This run uses the IHP SG13G2 PDK with a modified .lib file. The gates' delay, capacitance and power values were changed, so the results differ from those of the original IHP SG13G2. The other PDK files (.lef, .gds, wire RC) are unchanged.

===== src/rtl/hazard_control_unit.sv =====
// Pipeline hazard controller: load-use detection, multi-cycle MUL/DIV sequencing,
// data-memory freeze, branch-flush priority and a saturating stall-cycle counter.
module hazard_control_unit #(
    parameter int REG_ADDR_WIDTH = 5,
    parameter int NUM_SRC        = 2,
    parameter int MULDIV_LATENCY = 32,
    parameter int COUNT_WIDTH    = 16
) (
    input  logic                              CLK,
    input  logic                              RESET,
    input  logic [REG_ADDR_WIDTH-1:0]         REG_WRITE_ADDR_EX,
    input  logic                              MEM_READ_EN_EX,
    input  logic                              MULDIV_START_EX,
    input  logic                              BRANCH_TAKEN_EX,
    input  logic [NUM_SRC*REG_ADDR_WIDTH-1:0] ADDR_ID,
    input  logic [NUM_SRC-1:0]                USE_REG_ID,
    input  logic                              DMEM_BUSY,
    output logic                              STALL_PC,
    output logic                              STALL_IF_ID,
    output logic                              STALL_ID_EX,
    output logic                              STALL_EX_MEM,
    output logic                              BUBBLE_ID_EX,
    output logic                              FLUSH_IF_ID,
    output logic                              LU_HAZARD,
    output logic                              MULDIV_BUSY,
    output logic [COUNT_WIDTH-1:0]            STALL_CYCLES
);

    localparam int CNT_W = (MULDIV_LATENCY > 1) ? $clog2(MULDIV_LATENCY) : 1;

    typedef enum logic {
        IDLE,
        WAIT
    } state_t;

    state_t           state, state_next;
    logic [CNT_W-1:0] cnt, cnt_next;
    logic             lu_match;

    always_comb begin
        lu_match = 1'b0;
        for (int unsigned i = 0; i < NUM_SRC; i++) begin
            if (USE_REG_ID[i] && (ADDR_ID[i*REG_ADDR_WIDTH +: REG_ADDR_WIDTH] == REG_WRITE_ADDR_EX))
                lu_match = 1'b1;
        end
        lu_match = lu_match && MEM_READ_EN_EX && (REG_WRITE_ADDR_EX != '0);
    end

    always_comb begin
        state_next   = state;
        cnt_next     = cnt;
        STALL_PC     = 1'b0;
        STALL_IF_ID  = 1'b0;
        STALL_ID_EX  = 1'b0;
        STALL_EX_MEM = 1'b0;
        BUBBLE_ID_EX = 1'b0;
        FLUSH_IF_ID  = 1'b0;
        LU_HAZARD    = 1'b0;
        MULDIV_BUSY  = (state == WAIT);

        if (DMEM_BUSY) begin
            STALL_PC     = 1'b1;
            STALL_IF_ID  = 1'b1;
            STALL_ID_EX  = 1'b1;
            STALL_EX_MEM = 1'b1;
        end else if (state == WAIT) begin
            if (cnt != '0) begin
                STALL_PC    = 1'b1;
                STALL_IF_ID = 1'b1;
                STALL_ID_EX = 1'b1;
                cnt_next    = cnt - 1'b1;
            end else begin
                state_next = IDLE;
            end
        end else if (MULDIV_START_EX && (MULDIV_LATENCY >= 2)) begin
            // First EX cycle is this one; WAIT covers the remaining LATENCY-1 cycles.
            STALL_PC    = 1'b1;
            STALL_IF_ID = 1'b1;
            STALL_ID_EX = 1'b1;
            cnt_next    = CNT_W'(MULDIV_LATENCY - 2);
            state_next  = WAIT;
        end else if (BRANCH_TAKEN_EX) begin
            FLUSH_IF_ID  = 1'b1;
            BUBBLE_ID_EX = 1'b1;
        end else if (lu_match) begin
            LU_HAZARD    = 1'b1;
            STALL_PC     = 1'b1;
            STALL_IF_ID  = 1'b1;
            BUBBLE_ID_EX = 1'b1;
        end

        // Outputs must read 0 for the whole reset interval, not just after the edge.
        if (RESET) begin
            STALL_PC     = 1'b0;
            STALL_IF_ID  = 1'b0;
            STALL_ID_EX  = 1'b0;
            STALL_EX_MEM = 1'b0;
            BUBBLE_ID_EX = 1'b0;
            FLUSH_IF_ID  = 1'b0;
            LU_HAZARD    = 1'b0;
            MULDIV_BUSY  = 1'b0;
        end
    end

    always_ff @(posedge CLK or posedge RESET) begin
        if (RESET) begin
            state <= IDLE;
            cnt   <= '0;
        end else begin
            state <= state_next;
            cnt   <= cnt_next;
        end
    end

    always_ff @(posedge CLK or posedge RESET) begin
        if (RESET) begin
            STALL_CYCLES <= '0;
        end else if (STALL_PC && (STALL_CYCLES != '1)) begin
            STALL_CYCLES <= STALL_CYCLES + 1'b1;
        end
    end

endmodule


===== config.mk =====
export PLATFORM = ihp-sg13g2
export DESIGN_NAME = hazard_control_unit
export DESIGN_NICKNAME = d
export VERILOG_FILES = /design/src/rtl/hazard_control_unit.sv
export SDC_FILE = /design/constraint.sdc
export NUM_CORES = 1
export LEC_CHECK = 0
export ABC_AREA = 1
export CAP_MARGIN = 20
export CORE_MARGIN = 25
export CORE_UTILIZATION = 53
export DETAILED_ROUTE_END_ITERATION = 8
export DONT_BUFFER_PORTS = 1
export HOLD_SLACK_MARGIN = 0.05
export LIB_FILES = /design/modified/sg13g2_stdcell_typ_1p20V_25C.lib
export PLACE_DENSITY = 0.76
export SLEW_MARGIN = 20
export SYNTH_ARGS = -nofsm -noshare
export SYNTH_HDL_FRONTEND = slang
export SYNTH_SLANG_ARGS = --single-unit

===== constraint.sdc =====
create_clock -name CLK -period 1.48 [get_ports CLK]
set_clock_uncertainty 0.1 [all_clocks]
set_input_delay 0.074 -clock CLK [delete_from_list [all_inputs] [get_ports CLK]]
set_output_delay 0.074 -clock CLK [all_outputs]
set_load 0.03 [all_outputs]

===== ihp-sg13g2_excerpts/config.mk =====
# Excerpt of ihp-sg13g2/config.mk
# The design's config.mk overrides what is set with ?=.
export DONT_USE_CELLS += \
sg13g2_lgcp_1 \
sg13g2_sighold \
sg13g2_slgcp_1 \
sg13g2_dfrbp_2
export IO_PLACER_V ?= Metal2
export IO_PLACER_H ?= Metal3
export MIN_ROUTING_LAYER    ?= Metal2
export MAX_ROUTING_LAYER    ?= Metal5

===== ihp-sg13g2_excerpts/tech.lef =====
# Excerpt of ihp-sg13g2/lef/sg13g2_tech.lef
LAYER Metal2
  TYPE ROUTING ;
  DIRECTION VERTICAL ;
  PITCH 0.48 ;
  WIDTH 0.20 ;
END Metal2
LAYER Metal3
  TYPE ROUTING ;
  DIRECTION HORIZONTAL ;
  PITCH 0.42 ;
  WIDTH 0.20 ;
END Metal3
LAYER Metal4
  TYPE ROUTING ;
  DIRECTION VERTICAL ;
  PITCH 0.48 ;
  WIDTH 0.20 ;
END Metal4
LAYER Metal5
  TYPE ROUTING ;
  DIRECTION HORIZONTAL ;
  PITCH 0.42 ;
  WIDTH 0.20 ;
END Metal5
# Excerpt of ihp-sg13g2/lef/sg13g2_stdcell.lef
SITE CoreSite
  CLASS CORE ;
  SIZE 0.48 BY 3.78 ;
END CoreSite

===== ihp-sg13g2_excerpts/setRC.tcl =====
# Excerpt of ihp-sg13g2/setRC.tcl
# Resistance in kohm and capacitance in pF, per um of wire. Final timing uses extracted values instead.
set_layer_rc -layer Metal2 -resistance 2.53519E-03 -capacitance 1.69121E-04
set_layer_rc -layer Metal3 -resistance 1.54329E-03 -capacitance 1.82832E-04
set_layer_rc -layer Metal4 -resistance 6.31424E-04 -capacitance 1.66454E-04
set_layer_rc -layer Metal5 -resistance 6.84051E-04 -capacitance 8.57431E-05
set_wire_rc -signal -resistance 2.07259E-03 -capacitance 1.73072E-04
set_wire_rc -clock -resistance 2.48603E-03 -capacitance 1.44812E-04

===== ihp-sg13g2_excerpts/modified/cells.lib =====
/* Modified .lib (not the original IHP SG13G2 values) */
/* An excerpt, not the whole library; the values are the modified ones that the flow read. Cells:
   for some kinds of gate, the type with the most total area after synthesis of run 1. It also
   covers part of the worst setup path after synthesis of run 1. Delay tables are given for some
   arcs of that path, cut to the rows and columns near its slews and loads. Of an arc's conditions,
   only those that set its delay on the path are kept. The other tables are samples, cut to their
   first index points. Everything else is left out. */
/* /design/modified/sg13g2_stdcell_typ_1p20V_25C.lib (modified) */
library (sg13g2_stdcell_typ_1p20V_25C) {
  delay_model : table_lookup;
  capacitive_load_unit (1,pf);
  leakage_power_unit : "1pW";
  time_unit : "1ns";
  voltage_unit : "1V";
  nom_voltage : 1.2;
  power_lut_template (POWER_7x7ds1) {
    variable_1 : input_transition_time;
    variable_2 : total_output_net_capacitance;
  }
  lu_table_template (TIMING_DELAY_7x7ds1) {
    variable_1 : input_net_transition;
    variable_2 : total_output_net_capacitance;
  }
  power_lut_template (passive_POWER_7x1ds1) {
    variable_1 : input_transition_time;
  }
  cell (sg13g2_a21oi_1) {
    area : 9.072;
    cell_leakage_power : 66.3967;
    pin (Y) {
      direction : "output";
      function : "!((A1*A2)+B1)";
      timing () {
        related_pin : "A2";
        timing_sense : negative_unate;
        timing_type : combinational;
        cell_fall (TIMING_DELAY_7x7ds1) {
          index_1 ("0.0186, 0.0966");
          index_2 ("0.001, 0.0234, 0.039");
          values ( \
            "0.0240495, 0.0760337, 0.111239", \
            "0.0398889, 0.0965707, 0.132068" \
          );
        }
      }
      internal_power () {
        related_pin : "B1";
        rise_power (POWER_7x7ds1) {
          index_1 ("0.0186, 0.0966");
          index_2 ("0.001, 0.0234");
          values ( \
            "0.00218273, 0.00261823", \
            "0.00212488, 0.00237601" \
          );
        }
      }
    }
    pin (A1) {
      direction : "input";
      capacitance : 0.00298378;
      rise_capacitance : 0.00295606;
      fall_capacitance : 0.0030115;
    }
    pin (A2) {
      direction : "input";
      capacitance : 0.003019;
      rise_capacitance : 0.00306486;
      fall_capacitance : 0.00297313;
    }
    pin (B1) {
      direction : "input";
      capacitance : 0.00284951;
      rise_capacitance : 0.00291931;
      fall_capacitance : 0.00277971;
    }
  }
  cell (sg13g2_a21oi_2) {
    area : 14.5152;
    pin (Y) {
      direction : "output";
      function : "!((A1*A2)+B1)";
      timing () {
        related_pin : "A1";
        timing_sense : negative_unate;
        timing_type : combinational;
        cell_fall (TIMING_DELAY_7x7ds1) {
          index_1 ("0.0966, 0.174");
          index_2 ("0.001, 0.0468, 0.078");
          values ( \
            "0.0350481, 0.096613, 0.132174", \
            "0.0443659, 0.116869, 0.154478" \
          );
        }
      }
      timing () {
        related_pin : "B1";
        timing_sense : negative_unate;
        timing_type : combinational;
        when : "(A1 * !A2)";
        cell_rise (TIMING_DELAY_7x7ds1) {
          index_1 ("0.0186, 0.0966, 0.174");
          index_2 ("0.001, 0.0468, 0.078");
          values ( \
            "0.0221096, 0.0974589, 0.147253", \
            "0.0363299, 0.116839, 0.166761", \
            "0.0446429, 0.135484, 0.185986" \
          );
        }
      }
    }
    pin (A1) {
      direction : "input";
      capacitance : 0.00575491;
      rise_capacitance : 0.00570053;
      fall_capacitance : 0.00580928;
    }
    pin (A2) {
      direction : "input";
      capacitance : 0.00601948;
      rise_capacitance : 0.00610965;
      fall_capacitance : 0.00592931;
    }
    pin (B1) {
      direction : "input";
      capacitance : 0.00558371;
      rise_capacitance : 0.00572383;
      fall_capacitance : 0.00544357;
    }
  }
  cell (sg13g2_and2_1) {
    area : 9.072;
    cell_leakage_power : 67.4289;
    pin (X) {
      direction : "output";
      function : "(A*B)";
      timing () {
        related_pin : "A";
        timing_sense : positive_unate;
        timing_type : combinational;
        cell_rise (TIMING_DELAY_7x7ds1) {
          index_1 ("0.0186, 0.0966, 0.174");
          index_2 ("0.001, 0.0234, 0.039");
          values ( \
            "0.0583418, 0.118872, 0.157331", \
            "0.0866687, 0.148056, 0.186447", \
            "0.105258, 0.167372, 0.205962" \
          );
        }
      }
    }
    pin (A) {
      direction : "input";
      capacitance : 0.00294937;
      rise_capacitance : 0.00295147;
      fall_capacitance : 0.00294726;
    }
    pin (B) {
      direction : "input";
      capacitance : 0.0029419;
      rise_capacitance : 0.00300382;
      fall_capacitance : 0.00287998;
    }
  }
  cell (sg13g2_buf_8) {
    area : 23.5872;
    cell_leakage_power : 616.494;
    pin (X) {
      direction : "output";
      function : "A";
      timing () {
        related_pin : "A";
        timing_sense : positive_unate;
        timing_type : combinational;
        cell_rise (TIMING_DELAY_7x7ds1) {
          index_1 ("0.0186, 0.0966");
          index_2 ("0.001, 0.1872");
          values ( \
            "0.0441376, 0.101682", \
            "0.074006, 0.132479" \
          );
        }
      }
    }
    pin (A) {
      direction : "input";
      capacitance : 0.00925104;
      rise_capacitance : 0.00940556;
      fall_capacitance : 0.00909654;
    }
  }
  cell (sg13g2_dfrbpq_1) {
    area : 48.9888;
    cell_leakage_power : 265.468;
    pin (Q) {
      direction : "output";
      function : "IQ";
      timing () {
        related_pin : "CLK";
        timing_sense : non_unate;
        timing_type : rising_edge;
        cell_rise (TIMING_DELAY_7x7ds1) {
          index_1 ("0.0186, 0.0966");
          index_2 ("0.039, 0.0648, 0.108");
          values ( \
            "0.161572, 0.205413, 0.278333", \
            "0.184912, 0.228534, 0.301503" \
          );
        }
      }
    }
    pin (CLK) {
      direction : "input";
      capacitance : 0.00351749;
      rise_capacitance : 0.00377107;
      fall_capacitance : 0.00322165;
      internal_power () {
        rise_power (passive_POWER_7x1ds1) {
          index_1 ("0.0186, 0.0966");
          values ( \
            "0.0108259, 0.0104473" \
          );
        }
      }
    }
    pin (D) {
      direction : "input";
      capacitance : 0.00180292;
      rise_capacitance : 0.0017901;
      fall_capacitance : 0.00181574;
    }
    pin (RESET_B) {
      direction : "input";
      capacitance : 0.00646006;
      rise_capacitance : 0.00647267;
      fall_capacitance : 0.00644954;
    }
    ff (IQ,IQN) {
      clear : "RESET_B'";
      clocked_on : "CLK";
      next_state : "D";
    }
  }
  cell (sg13g2_inv_1) {
    area : 5.4432;
    cell_leakage_power : 52.2927;
    pin (Y) {
      direction : "output";
      function : "!(A)";
      timing () {
        related_pin : "A";
        timing_sense : negative_unate;
        timing_type : combinational;
        cell_rise (TIMING_DELAY_7x7ds1) {
          index_1 ("0.0186, 0.0966, 0.174");
          index_2 ("0.001, 0.0234, 0.039");
          values ( \
            "0.0106936, 0.0441464, 0.0666312", \
            "0.0207134, 0.0662371, 0.0896178", \
            "0.0257188, 0.0837356, 0.109843" \
          );
        }
      }
      internal_power () {
        related_pin : "A";
        rise_power (POWER_7x7ds1) {
          index_1 ("0.0186, 0.0966");
          index_2 ("0.001, 0.0234");
          values ( \
            "0.00206498, 0.00265544", \
            "0.00206437, 0.00232676" \
          );
        }
      }
    }
    pin (A) {
      direction : "input";
      capacitance : 0.00338359;
      rise_capacitance : 0.00344466;
      fall_capacitance : 0.00332254;
    }
  }
  cell (sg13g2_nand3_1) {
    area : 9.072;
    cell_leakage_power : 45.3361;
    pin (Y) {
      direction : "output";
      function : "!(A*B*C)";
    }
    pin (A) {
      direction : "input";
      capacitance : 0.00322534;
      rise_capacitance : 0.00326563;
      fall_capacitance : 0.00318506;
    }
    pin (B) {
      direction : "input";
      capacitance : 0.00337063;
      rise_capacitance : 0.0034887;
      fall_capacitance : 0.00325256;
    }
    pin (C) {
      direction : "input";
      capacitance : 0.00333667;
      rise_capacitance : 0.00347228;
      fall_capacitance : 0.00320106;
    }
  }
  cell (sg13g2_nand4_1) {
    area : 10.8864;
    pin (Y) {
      direction : "output";
      function : "!(A*B*C*D)";
      timing () {
        related_pin : "A";
        timing_sense : negative_unate;
        timing_type : combinational;
        cell_fall (TIMING_DELAY_7x7ds1) {
          index_1 ("0.0186, 0.0966, 0.174, 0.3294");
          index_2 ("0.001, 0.0234, 0.039");
          values ( \
            "0.051428, 0.212589, 0.322844", \
            "0.0749554, 0.242551, 0.353218", \
            "0.0915327, 0.272471, 0.383835", \
            "0.115259, 0.326542, 0.443446" \
          );
        }
      }
    }
    pin (A) {
      direction : "input";
      capacitance : 0.00321555;
      rise_capacitance : 0.00325077;
      fall_capacitance : 0.00318033;
    }
    pin (B) {
      direction : "input";
      capacitance : 0.00337158;
      rise_capacitance : 0.00347982;
      fall_capacitance : 0.00326333;
    }
    pin (C) {
      direction : "input";
      capacitance : 0.00339256;
      rise_capacitance : 0.00351503;
      fall_capacitance : 0.00327009;
    }
    pin (D) {
      direction : "input";
      capacitance : 0.00335926;
      rise_capacitance : 0.00349582;
      fall_capacitance : 0.00322271;
    }
  }
  cell (sg13g2_nor2_1) {
    area : 7.2576;
    cell_leakage_power : 53.9003;
    pin (Y) {
      direction : "output";
      function : "!(A+B)";
    }
    pin (A) {
      direction : "input";
      capacitance : 0.00383126;
      rise_capacitance : 0.00379535;
      fall_capacitance : 0.00386717;
    }
    pin (B) {
      direction : "input";
      capacitance : 0.00367802;
      rise_capacitance : 0.00377089;
      fall_capacitance : 0.00358513;
    }
  }
  cell (sg13g2_nor3_2) {
    area : 16.3296;
    pin (Y) {
      direction : "output";
      function : "!(A+B+C)";
      timing () {
        related_pin : "C";
        timing_sense : negative_unate;
        timing_type : combinational;
        cell_rise (TIMING_DELAY_7x7ds1) {
          index_1 ("0.0186, 0.0966, 0.174, 0.3294, 0.6408");
          index_2 ("0.001, 0.0468");
          values ( \
            "0.0388902, 0.212962", \
            "0.058403, 0.237585", \
            "0.0703845, 0.263296", \
            "0.0868459, 0.313159", \
            "0.110635, 0.394723" \
          );
        }
      }
    }
    pin (A) {
      direction : "input";
      capacitance : 0.00725721;
      rise_capacitance : 0.00717433;
      fall_capacitance : 0.00734009;
    }
    pin (B) {
      direction : "input";
      capacitance : 0.00724727;
      rise_capacitance : 0.00724519;
      fall_capacitance : 0.00724933;
    }
    pin (C) {
      direction : "input";
      capacitance : 0.00702053;
      rise_capacitance : 0.00723637;
      fall_capacitance : 0.00680468;
    }
  }
  cell (sg13g2_o21ai_1) {
    area : 9.072;
    cell_leakage_power : 62.0536;
    pin (Y) {
      direction : "output";
      function : "!((A1+A2)*B1)";
      timing () {
        related_pin : "A1";
        timing_sense : negative_unate;
        timing_type : combinational;
        cell_rise (TIMING_DELAY_7x7ds1) {
          index_1 ("0.0186, 0.0966");
          index_2 ("0.001, 0.0234");
          values ( \
            "0.0474575, 0.158775", \
            "0.0676973, 0.181783" \
          );
        }
      }
    }
    pin (A1) {
      direction : "input";
      capacitance : 0.00397843;
      rise_capacitance : 0.00408773;
      fall_capacitance : 0.00386913;
    }
    pin (A2) {
      direction : "input";
      capacitance : 0.00394191;
      rise_capacitance : 0.0041625;
      fall_capacitance : 0.00372132;
    }
    pin (B1) {
      direction : "input";
      capacitance : 0.00378736;
      rise_capacitance : 0.00389355;
      fall_capacitance : 0.00368118;
    }
  }
  cell (sg13g2_xnor2_1) {
    area : 14.5152;
    cell_leakage_power : 120.756;
    pin (Y) {
      direction : "output";
      function : "!(A^B)";
      timing () {
        related_pin : "A";
        timing_sense : non_unate;
        timing_type : combinational;
        cell_rise (TIMING_DELAY_7x7ds1) {
          index_1 ("0.0186, 0.0966");
          index_2 ("0.001, 0.0234");
          values ( \
            "0.0326377, 0.111849", \
            "0.0491627, 0.13115" \
          );
        }
      }
    }
    pin (A) {
      direction : "input";
      capacitance : 0.00511583;
      rise_capacitance : 0.00514603;
      fall_capacitance : 0.00508563;
    }
    pin (B) {
      direction : "input";
      capacitance : 0.00463036;
      rise_capacitance : 0.00464975;
      fall_capacitance : 0.00461098;
    }
  }
}

# results with the modified .lib
### Word-level counts from Yosys, hierarchy flattened

Cells that the tools add are included.
Widths: inputs -> output; s select.

| operators by class | value |
|---|---|
| add/subtract/negate cells | 2 |
| equality and inequality tests | 4 |
| mux-type cells | 33 |
| bitwise operators | 1 |
| reductions and logical operators | 9 |

Operators by type and width:

| cell | count |
|---|---|
| $mux 1 | 30 |
| $add 16x1->16 const B | 1 |
| $ne 16x16->1 const B | 1 |
| $mux 5 | 3 |
| $eq 5x5->1 | 2 |
| $reduce_bool 5->1 | 2 |
| $logic_and 1x1->1 | 5 |
| $sub 5x1->5 const B | 1 |
| $reduce_and 3->1 | 1 |
| $ne 2x1->1 const B | 1 |
| $reduce_bool 2->1 | 1 |
| $not 1->1 | 1 |

| storage, ports and cells | value |
|---|---|
| register bits | 22 |
| input port bits | 23 |
| output and inout port bits | 24 |
| word-level logic and storage cells | 52 |

### Logic depth before layout (Yosys ltp)

Gate-level depths: netlist of run 1.

| logic depth | value |
|---|---|
| depth in word-level cells | 13 |
| gate-level depth with buffers | 14 |

### Worst setup path after synthesis of run 1

OpenSTA, ideal clock, no wires.

| path | value |
|---|---|
| kind | reg-to-reg |
| start point | register STALL_CYCLES[1] |
| end point | register STALL_CYCLES[3] |
| library setup time | 0.072 ns |
| arrival | 1.194 ns |
| required time | 1.308 ns |
| slack | 0.114 ns |
| stages on the path, launching flop included | 11 |
| clock period less this slack | 1.366 ns |
| cell sequence | dfrbpq_1 > nand2_2 > nor3_2 > nand4_1 > nor3_2 > nand4_1 > nor3_2 > a21oi_2 > a21oi_2 > buf_8 > a21oi_1 |

| between the ends | value |
|---|---|
| longest elaborated chain between the ends | 2 |

Ends and longest elaborated chain:

| what | RTL line | text |
|---|---|---|
| start: declaration | 26 | `output logic [COUNT_WIDTH-1:0] STALL_CYCLES` |
| start signal: assignment | 119 | `STALL_CYCLES <= STALL_CYCLES + 1'b1;` |
| branches (longest 2 deep; another with $add 16x1->16) | -- |  |

Several ways; the timed one is not identified.
A chain may end at the register's enable or synchronous reset.

### Final worst setup path of run 1

| path | value |
|---|---|
| start point | register STALL_CYCLES[3] |
| end point | register STALL_CYCLES[8] |

Same word-level chain as after synthesis.

### Use of the excerpt's cells after synthesis of run 1

Cells by type:

| library cell | count | area (sq um) |
|---|---|---|
| dfrbpq_1 | 22 | 1077.8 |
| a21oi_1 | 43 | 390.1 |
| inv_1 | 47 | 255.8 |
| xnor2_1 | 11 | 159.7 |
| nor2_1 | 12 | 87.1 |
| nor3_2 | 3 | 49.0 |
| buf_8 | 2 | 47.2 |
| nand3_1 | 5 | 45.4 |
| nand4_1 | 4 | 43.5 |
| a21oi_2 | 2 | 29.0 |
| o21ai_1 | 2 | 18.1 |
| and2_1 | 1 | 9.1 |
| other types (12) | 29 | 292.0 |
| all cells | 183 | 2503.7 |

### Worst setup path after synthesis of run 1, arc by arc

OpenSTA, ideal clock, no wires.

| launch | value |
|---|---|
| kind | reg-to-reg |
| clock arrival at the launching flip-flop | 0.0000 ns |

Arcs:

| library cell | arc | transitions | input slew (ns) | fanout | load capacitance (pF) | arc delay (ns) |
|---|---|---|---|---|---|---|
| dfrbpq_1 | CLK->Q | rise->rise | 0.0000 | 4 | 0.0449 | 0.1660 |
| nand2_2 | B->Y | rise->fall | 0.1153 | 3 | 0.0150 | 0.0868 |
| nor3_2 | C->Y | fall->rise | 0.0648 | 4 | 0.0141 | 0.1012 |
| nand4_1 | A->Y | rise->fall | 0.1081 | 3 | 0.0147 | 0.1814 |
| nor3_2 | C->Y | fall->rise | 0.1802 | 5 | 0.0179 | 0.1427 |
| nand4_1 | A->Y | rise->fall | 0.1387 | 3 | 0.0150 | 0.1932 |
| nor3_2 | C->Y | fall->rise | 0.1862 | 2 | 0.0092 | 0.1064 |
| a21oi_2 | A1->Y | rise->fall | 0.0978 | 3 | 0.0148 | 0.0538 |
| a21oi_2 | B1->Y | fall->rise | 0.0403 | 5 | 0.0232 | 0.0634 |
| buf_8 | A->X | rise->rise | 0.0680 | 10 | 0.0306 | 0.0723 |
| a21oi_1 | A2->Y | rise->fall | 0.0244 | 1 | 0.0018 | 0.0271 |

| end of the path | value |
|---|---|
| arrival | 1.1944 ns |
| required time | 1.3083 ns |
| slack | 0.1139 ns |

# results with the modified .lib
==> results.json, run 1 <==
{
  "first_global_vias": 1215,
  "p_int_mw": 1.35,
  "port_buffers": 0,
  "final_common_cell": "inv_1",
  "clk_latency_ns": 0.16,
  "final_cell_mix": "inv_1, a21oi_1, dfrbpq_1, buf_1, nor2_1",
  "setup_violations": 0,
  "required_ns": 1.47,
  "cts_buffers": 5,
  "rsz0062_at_grt": "no",
  "irDropWorstVdd_uv": 6580,
  "post-route-min-period_ns": 1.33,
  "dieArea_sq_um": 14100,
  "clkSlewWorstSetupHoldPaths_ns": 0.06,
  "globalRouteTotalUtil_pct": 5.14,
  "start_util_pct": 57.2,
  "synth-seq-area-share_pct": 43.0,
  "tapCellCount": 0,
  "synthCells": 183,
  "pwr-share-comb_pct": 28.0,
  "die_y_um": 119,
  "end_kind": "register",
  "critPathArrivalTime_ns": 1.33,
  "status": "complete, no violations",
  "fin_cells": 205,
  "finalWeightedCongestion": 0.570,
  "dr.first_iter.drc_count": 69,
  "via_count": 1267,
  "crit_path_max_fanout": 8,
  "clockPowerShare_pct": 10.4,
  "cts_tree": "built",
  "fmax_mhz": 750,
  "routed_via_density": 6.18,
  "fin_crit_sh_pct": 90.1,
  "dr.pass1.iters": 4,
  "grt_pass1_wl_mm": 7.96,
  "drv_cap": 0,
  "pwr_density_cell_nw_per_um2": 791,
  "syn_area_per_cell_sq_um": 13.7,
  "yosysTopAreaCell": "dfrbpq_1",
  "die_w_um": 119,
  "rows": 17,
  "cp-start-kind": "register",
  "antenna_found_initial": 0,
  "io_pins": 47,
  "hold_violations": 0,
  "syn-cell-area_sq_um": 2500,
  "antenna_cells": 0,
  "clockBufferDepth": 2,
  "hold_class": "in2reg",
  "area_delta_synth_final_pct": 6.67,
  "wl_per_cell_um": 25.2,
  "postRouteAntennaNets": 0,
  "tns_ns": 0,
  "htree_levels": 2,
  "leakagePower_nw": 81.9,
  "cts_sinks": 22,
  "wl_mm": 5.17,
  "syn_nets": 206,
  "core-area_sq_um": 4380,
  "cts_resized": 0,
  "worst_pin_slew_ns": 0.240,
  "synth_top_area_share_pct": 43.0,
  "drive_gt1_share_pct": 6.34,
  "synth_cell_type_count": 24,
  "drv_fanout": 0,
  "synth.ff_latch_count": 22,
  "route.detailed.drc": 0,
  "setup.worst_path.class": "reg2reg",
  "max_slew_margin_pct": 90.4,
  "power_frac_seq_pct": 61.7,
  "yosys_warnings": 1,
  "slew_viol_final": 0,
  "cts-root-buf": "buf_2",
  "dp_hpwl_mm": 4.18,
  "dp_cells": 193,
  "net-switching-power_mw": 0.765,
  "num-nets-final": 228,
  "grt_overflow_total": 0,
  "switching_share_pct": 36.2,
  "yosys-top-cells-area": "dfrbpq_1, a21oi_1, inv_1",
  "grt_max_degree": 9
}
## per-stage QoR
stage / hold slack [ns] / total power [mW] / utilization (%) / area, sq um / setup slack, ns
CTS: 0.0678 / 2.15 / 60.6 / 2660 / 0.116
floorplan: 0.0415 / 1.75 / - / 2500 / 0.114
finish: 0.0618 / 2.11 / 61.0 / 2670 / 0.147
detailed placement: 0.0525 / 1.92 / 58.2 / 2550 / 0.132
global route: 0.0764 / 2.25 / 61.0 / 2670 / 0.00865
global placement: 0.0500 / 1.90 / 58.2 / 2550 / 0.192
## cell usage after synthesis
library cell / number
nand2_2: 1
a21oi_1: 43
nor2b_1: 4
buf_1: 2
o21ai_1: 2
a21o_1: 1
nand4_1: 4
xor2_1: 3
nor3_2: 3
dfrbpq_1: 22
nand2b_1: 3
inv_2: 1
nand3_1: 5
buf_8: 2
inv_1: 47
xnor2_1: 11
a22oi_1: 4
and2_1: 1
nor3_1: 1
a21oi_2: 2
nor2_1: 12
nor4_1: 2
nand2_1: 5
a221oi_1: 2
## critical path, stage by stage, from the launching register on
cell      delay [ns]
dfrbpq_1        0.17
inv_1           0.06
nor3_2          0.13
nand4_1         0.10
buf_1           0.08
nor3_2          0.07
nand4_1         0.14
nor3_2          0.11
a21oi_2         0.06
inv_2           0.03
buf_1           0.12
a21oi_1         0.05
a21oi_1         0.04
## routing by layer
metal / GRT usage (%) / wire length [um] / vias to the layer above
Metal1: - / - / 649
Metal2: 12.6 / 2670 / 580
Metal3: 8.44 / 2360 / 38
Metal4: 0 / 141 / 0
Metal5: 0 / 0 / -
## sequential cells by signal, indices dropped and copies added, names as in the netlist
name	cells
STALL_CYCLES	16
cnt	5
state	1
## final timing paths
check	startpoint	endpoint	slack, ns	depth (start not counted)
min in group asynchronous	RESET	cnt[4]	0.21	2
hold reg to reg	cnt[1]	cnt[1]	0.08	2
hold / removal	BRANCH_TAKEN_EX	STALL_CYCLES[14]	0.06	7
setup reg to reg	STALL_CYCLES[3]	STALL_CYCLES[8]	0.15	12
setup / recovery	STALL_CYCLES[3]	STALL_CYCLES[8]	0.15	12
max in group asynchronous	RESET	cnt[0]	0.65	4
## power groups by stage
stage | clock network [mW] | logic [mW] | registers, mW
floorplan | 0 | 0.418 | 1.33
global placement | 0 | 0.564 | 1.33
detailed placement | 0 | 0.586 | 1.34
CTS | 0.223 | 0.599 | 1.33
global route | 0.248 | 0.668 | 1.33
finish | 0.219 | 0.590 | 1.30
## final cells by class
cell class,instances,area (sq um)
multi-input cells,109,1100
fillers,235,1710
inverters,48,263
clock buffers,5,45.4
flip-flops and latches,22,1080
clock inverters,2,10.9
repair buffers,19,172
## timing repair
item	in CTS	in global routing
setup buffers	0	2
setup endpoints to repair	0	8
endpoints found under the hold margin	15	0
hold buffers	3	0
## kinds of logic (layout without fill, tap and decap cells)
family,Yosys count,in the layout,synth area share [%]
simple gates,41,41,15.0
flops,22,22,43.0
xor+xnor,14,14,8.12
buf+inv,52,74,13.0
compound gates,54,54,20.9
Power figures use the tool's default switching activity.
==> run 2: changes to the inputs <==
--- a/config.mk
+++ b/config.mk
@@ -11,9 +11,10 @@
 export CORE_UTILIZATION = 53
 export DETAILED_ROUTE_END_ITERATION = 8
 export DONT_BUFFER_PORTS = 1
+export GPL_TIMING_DRIVEN = 0
 export HOLD_SLACK_MARGIN = 0.05
 export LIB_FILES = /design/modified/sg13g2_stdcell_typ_1p20V_25C.lib
-export PLACE_DENSITY = 0.76
+export PLACE_DENSITY = 0.7
 export SLEW_MARGIN = 20
 export SYNTH_ARGS = -nofsm -noshare
 export SYNTH_HDL_FRONTEND = slang
# results with the modified .lib
==> run 2 against run 1 <==
Effect of this change: first-iteration DRC count down 5.8%; sequential cell count unchanged; critical path type unchanged; via count down 1.3%; sequential power up 6%; worst hold slack worse by 0.027 ns; maximum frequency down 4.6%; sequential share of layout area down 0.65 points; design area up 2.3%; routed wire length up 0.17%.
==> results.json, run 2 (synthesized netlist as in run 1, its figures left out) <==
{
  "status": "complete, no violations",
  "largest-register": "STALL_CYCLES",
  "reg2reg_slack_ns": 0.08,
  "rr_worst_depth": 13,
  "via_count": 1250,
  "dr.first_iter.drc_count": 65,
  "clkSlewWorstSetupHoldPaths_ns": 0.06,
  "drive_gt1_share_pct": 11.5,
  "end_kind": "register",
  "rows": 17,
  "io_pins": 47,
  "crit_path_max_fanout": 8,
  "utilization_pct": 62.4,
  "htree_levels": 2,
  "fill_cells": 245,
  "first_global_vias": 1191,
  "top_regs": "STALL_CYCLES: 16 flops, cnt: 5 flops, state: 1 flops",
  "area_delta_synth_final_pct": 9.13,
  "die_y_um": 119,
  "cts-root-buf": "buf_2",
  "crit_path_frequent_cell": "nor3_2",
  "r2r-end": "STALL_CYCLES[1]",
  "dieArea_sq_um": 14100,
  "fmax_mhz": 716,
  "routed_via_density": 6.01,
  "tapCellCount": 0,
  "route.detailed.drc": 0,
  "dp_hpwl_mm": 4.20,
  "cts_sinks": 22,
  "slowest_stage": "dfrbpq_2",
  "fin_crit_sh_pct": 94.4,
  "grt_overflow_total": 0,
  "hold_class": "in2reg",
  "dp_cells": 189,
  "clk_latency_ns": 0.16,
  "die_w_um": 119,
  "holdWs_ns": 0.0349,
  "final_cell_mix": "inv_1, a21oi_1, dfrbpq_1, buf_1, nor2_1",
  "final_common_cell": "inv_1",
  "dr.pass1.iters": 6,
  "antenna_found_initial": 0,
  "drv_cap": 0,
  "fin_cells": 208,
  "wl_mm": 5.18,
  "cp.depth": 13,
  "critPathArrivalTime_ns": 1.39,
  "globalRouteTotalUtil_pct": 5.09,
  "wl_per_cell_um": 24.9,
  "cts_tree": "built",
  "crit_family": "simple AND/OR/NAND/NOR gates",
  "largest_register_ffs": 16,
  "hold_violations": 0,
  "num-nets-final": 231,
  "crit_path_start": "STALL_CYCLES[0]",
  "setup.worst_path.end": "STALL_CYCLES[1]",
  "path_buf_inv": 4,
  "post-route-min-period_ns": 1.40,
  "max_slew_margin_pct": 90.4,
  "leakagePower_nw": 78.4,
  "pwr_density_cell_nw_per_um2": 782,
  "core-area_sq_um": 4380,
  "postRouteAntennaNets": 0,
  "cts_buffers": 5,
  "slew_viol_final": 0,
  "setup_violations": 0,
  "grt_pass1_wl_mm": 7.98,
  "irDropWorstVdd_uv": 4840,
  "antenna_cells": 0,
  "grt_max_degree": 9,
  "power_mw": 2.14,
  "finalWeightedCongestion": 0.556,
  "tns_ns": 0,
  "clockBufferDepth": 2,
  "setup.worst_path.class": "reg2reg",
  "port_buffers": 0,
  "start_util_pct": 57.2,
  "r2r-start": "STALL_CYCLES[0]",
  "crit_chain": "nand2_2, nor3_2, nand4_1, buf_1, nor3_2, nand4_1, buf_2, nor3_2, a21oi_2, a21oi_2, buf_8, buf_2, a21oi_1",
  "drv_fanout": 0,
  "required_ns": 1.47,
  "slowest_delay_ns": 0.16,
  "worst_pin_slew_ns": 0.242,
  "cp-start-kind": "register"
}
[run 2: cell count changes in the layout (fill, tap and decap cells not counted)]
cell           change
buf_1              -1
nand2_2            +1
nand2_1            -1
dfrbpq_1           -4
buf_4              -1
buf_2              +4
dfrbpq_2           +4
a21oi_1            -1
dlygate4sd3_1      -1
a21oi_2            +1
buf_8              +2
[run 2: final cells by class]
type / count / area (sq um) / area share (%)
Inverter: 48 / 263 / 9.63
Clock inverter: 2 / 10.9 / 0.398
Buffer: 4 / 61.7 / 2.26
Sequential cell: 22 / 1090 / 39.7
Multi-Input combinational cell: 109 / 1110 / 40.6
Clock buffer: 5 / 45.4 / 1.66
Timing Repair Buffer: 18 / 156 / 5.71
[run 2: through the flow]
stage	setup WS, ns	instance area [sq um]
2_1_floorplan	0.114	2500
3_3_place_gp	-0.0706	2500
3_5_place_dp	-0.241	2550
4_1_cts	0.0145	2680
6_report	0.0829	2730
5_1_grt	-0.00294	2730
[run 2: metal layers]
metal	wire, um	GRT usage, %	vias to the layer above
Metal5	0	0	-
Metal3	2220	7.42	20
Metal4	74	0	0
Metal2	2890	13.7	570
Metal1	-	-	660
[run 2: worst min-delay path, cell delays in order]
cell and delay, ns:
a21oi_2 0.03, nor2_1 0.09, a21oi_2 0.04, a21oi_1 0.03, a21oi_1 0.01
[run 2: what timing repair did]
action                                  CTS  global route
endpoints found under the setup margin   14             9
setup buffers                             5             5
cloned                                    0             0
gates resized for setup                   2             7
hold buffers                              2             0
hold endpoints to repair                  6             0
pin swaps                                 2             2
[run 2: worst min path at each step]
stage,slack (ns),end,depth (start not counted),start
after global routing,0.06,STALL_CYCLES[14],5,RESET
after CTS,0.07,STALL_CYCLES[14],7,BRANCH_TAKEN_EX
after detailed placement,0.05,state,2,DMEM_BUSY
final,0.03,STALL_CYCLES[14],5,RESET
after global placement,0.05,state,2,DMEM_BUSY
after floorplan,0.04,state,2,DMEM_BUSY
[run 2: report_power, final]
group	internal [mW]	total (mW)	switching (mW)
clock	0.0712	0.217	0.145
sequential	1.07	1.38	0.306
combinational	0.228	0.544	0.316
total	1.37	2.14	0.767
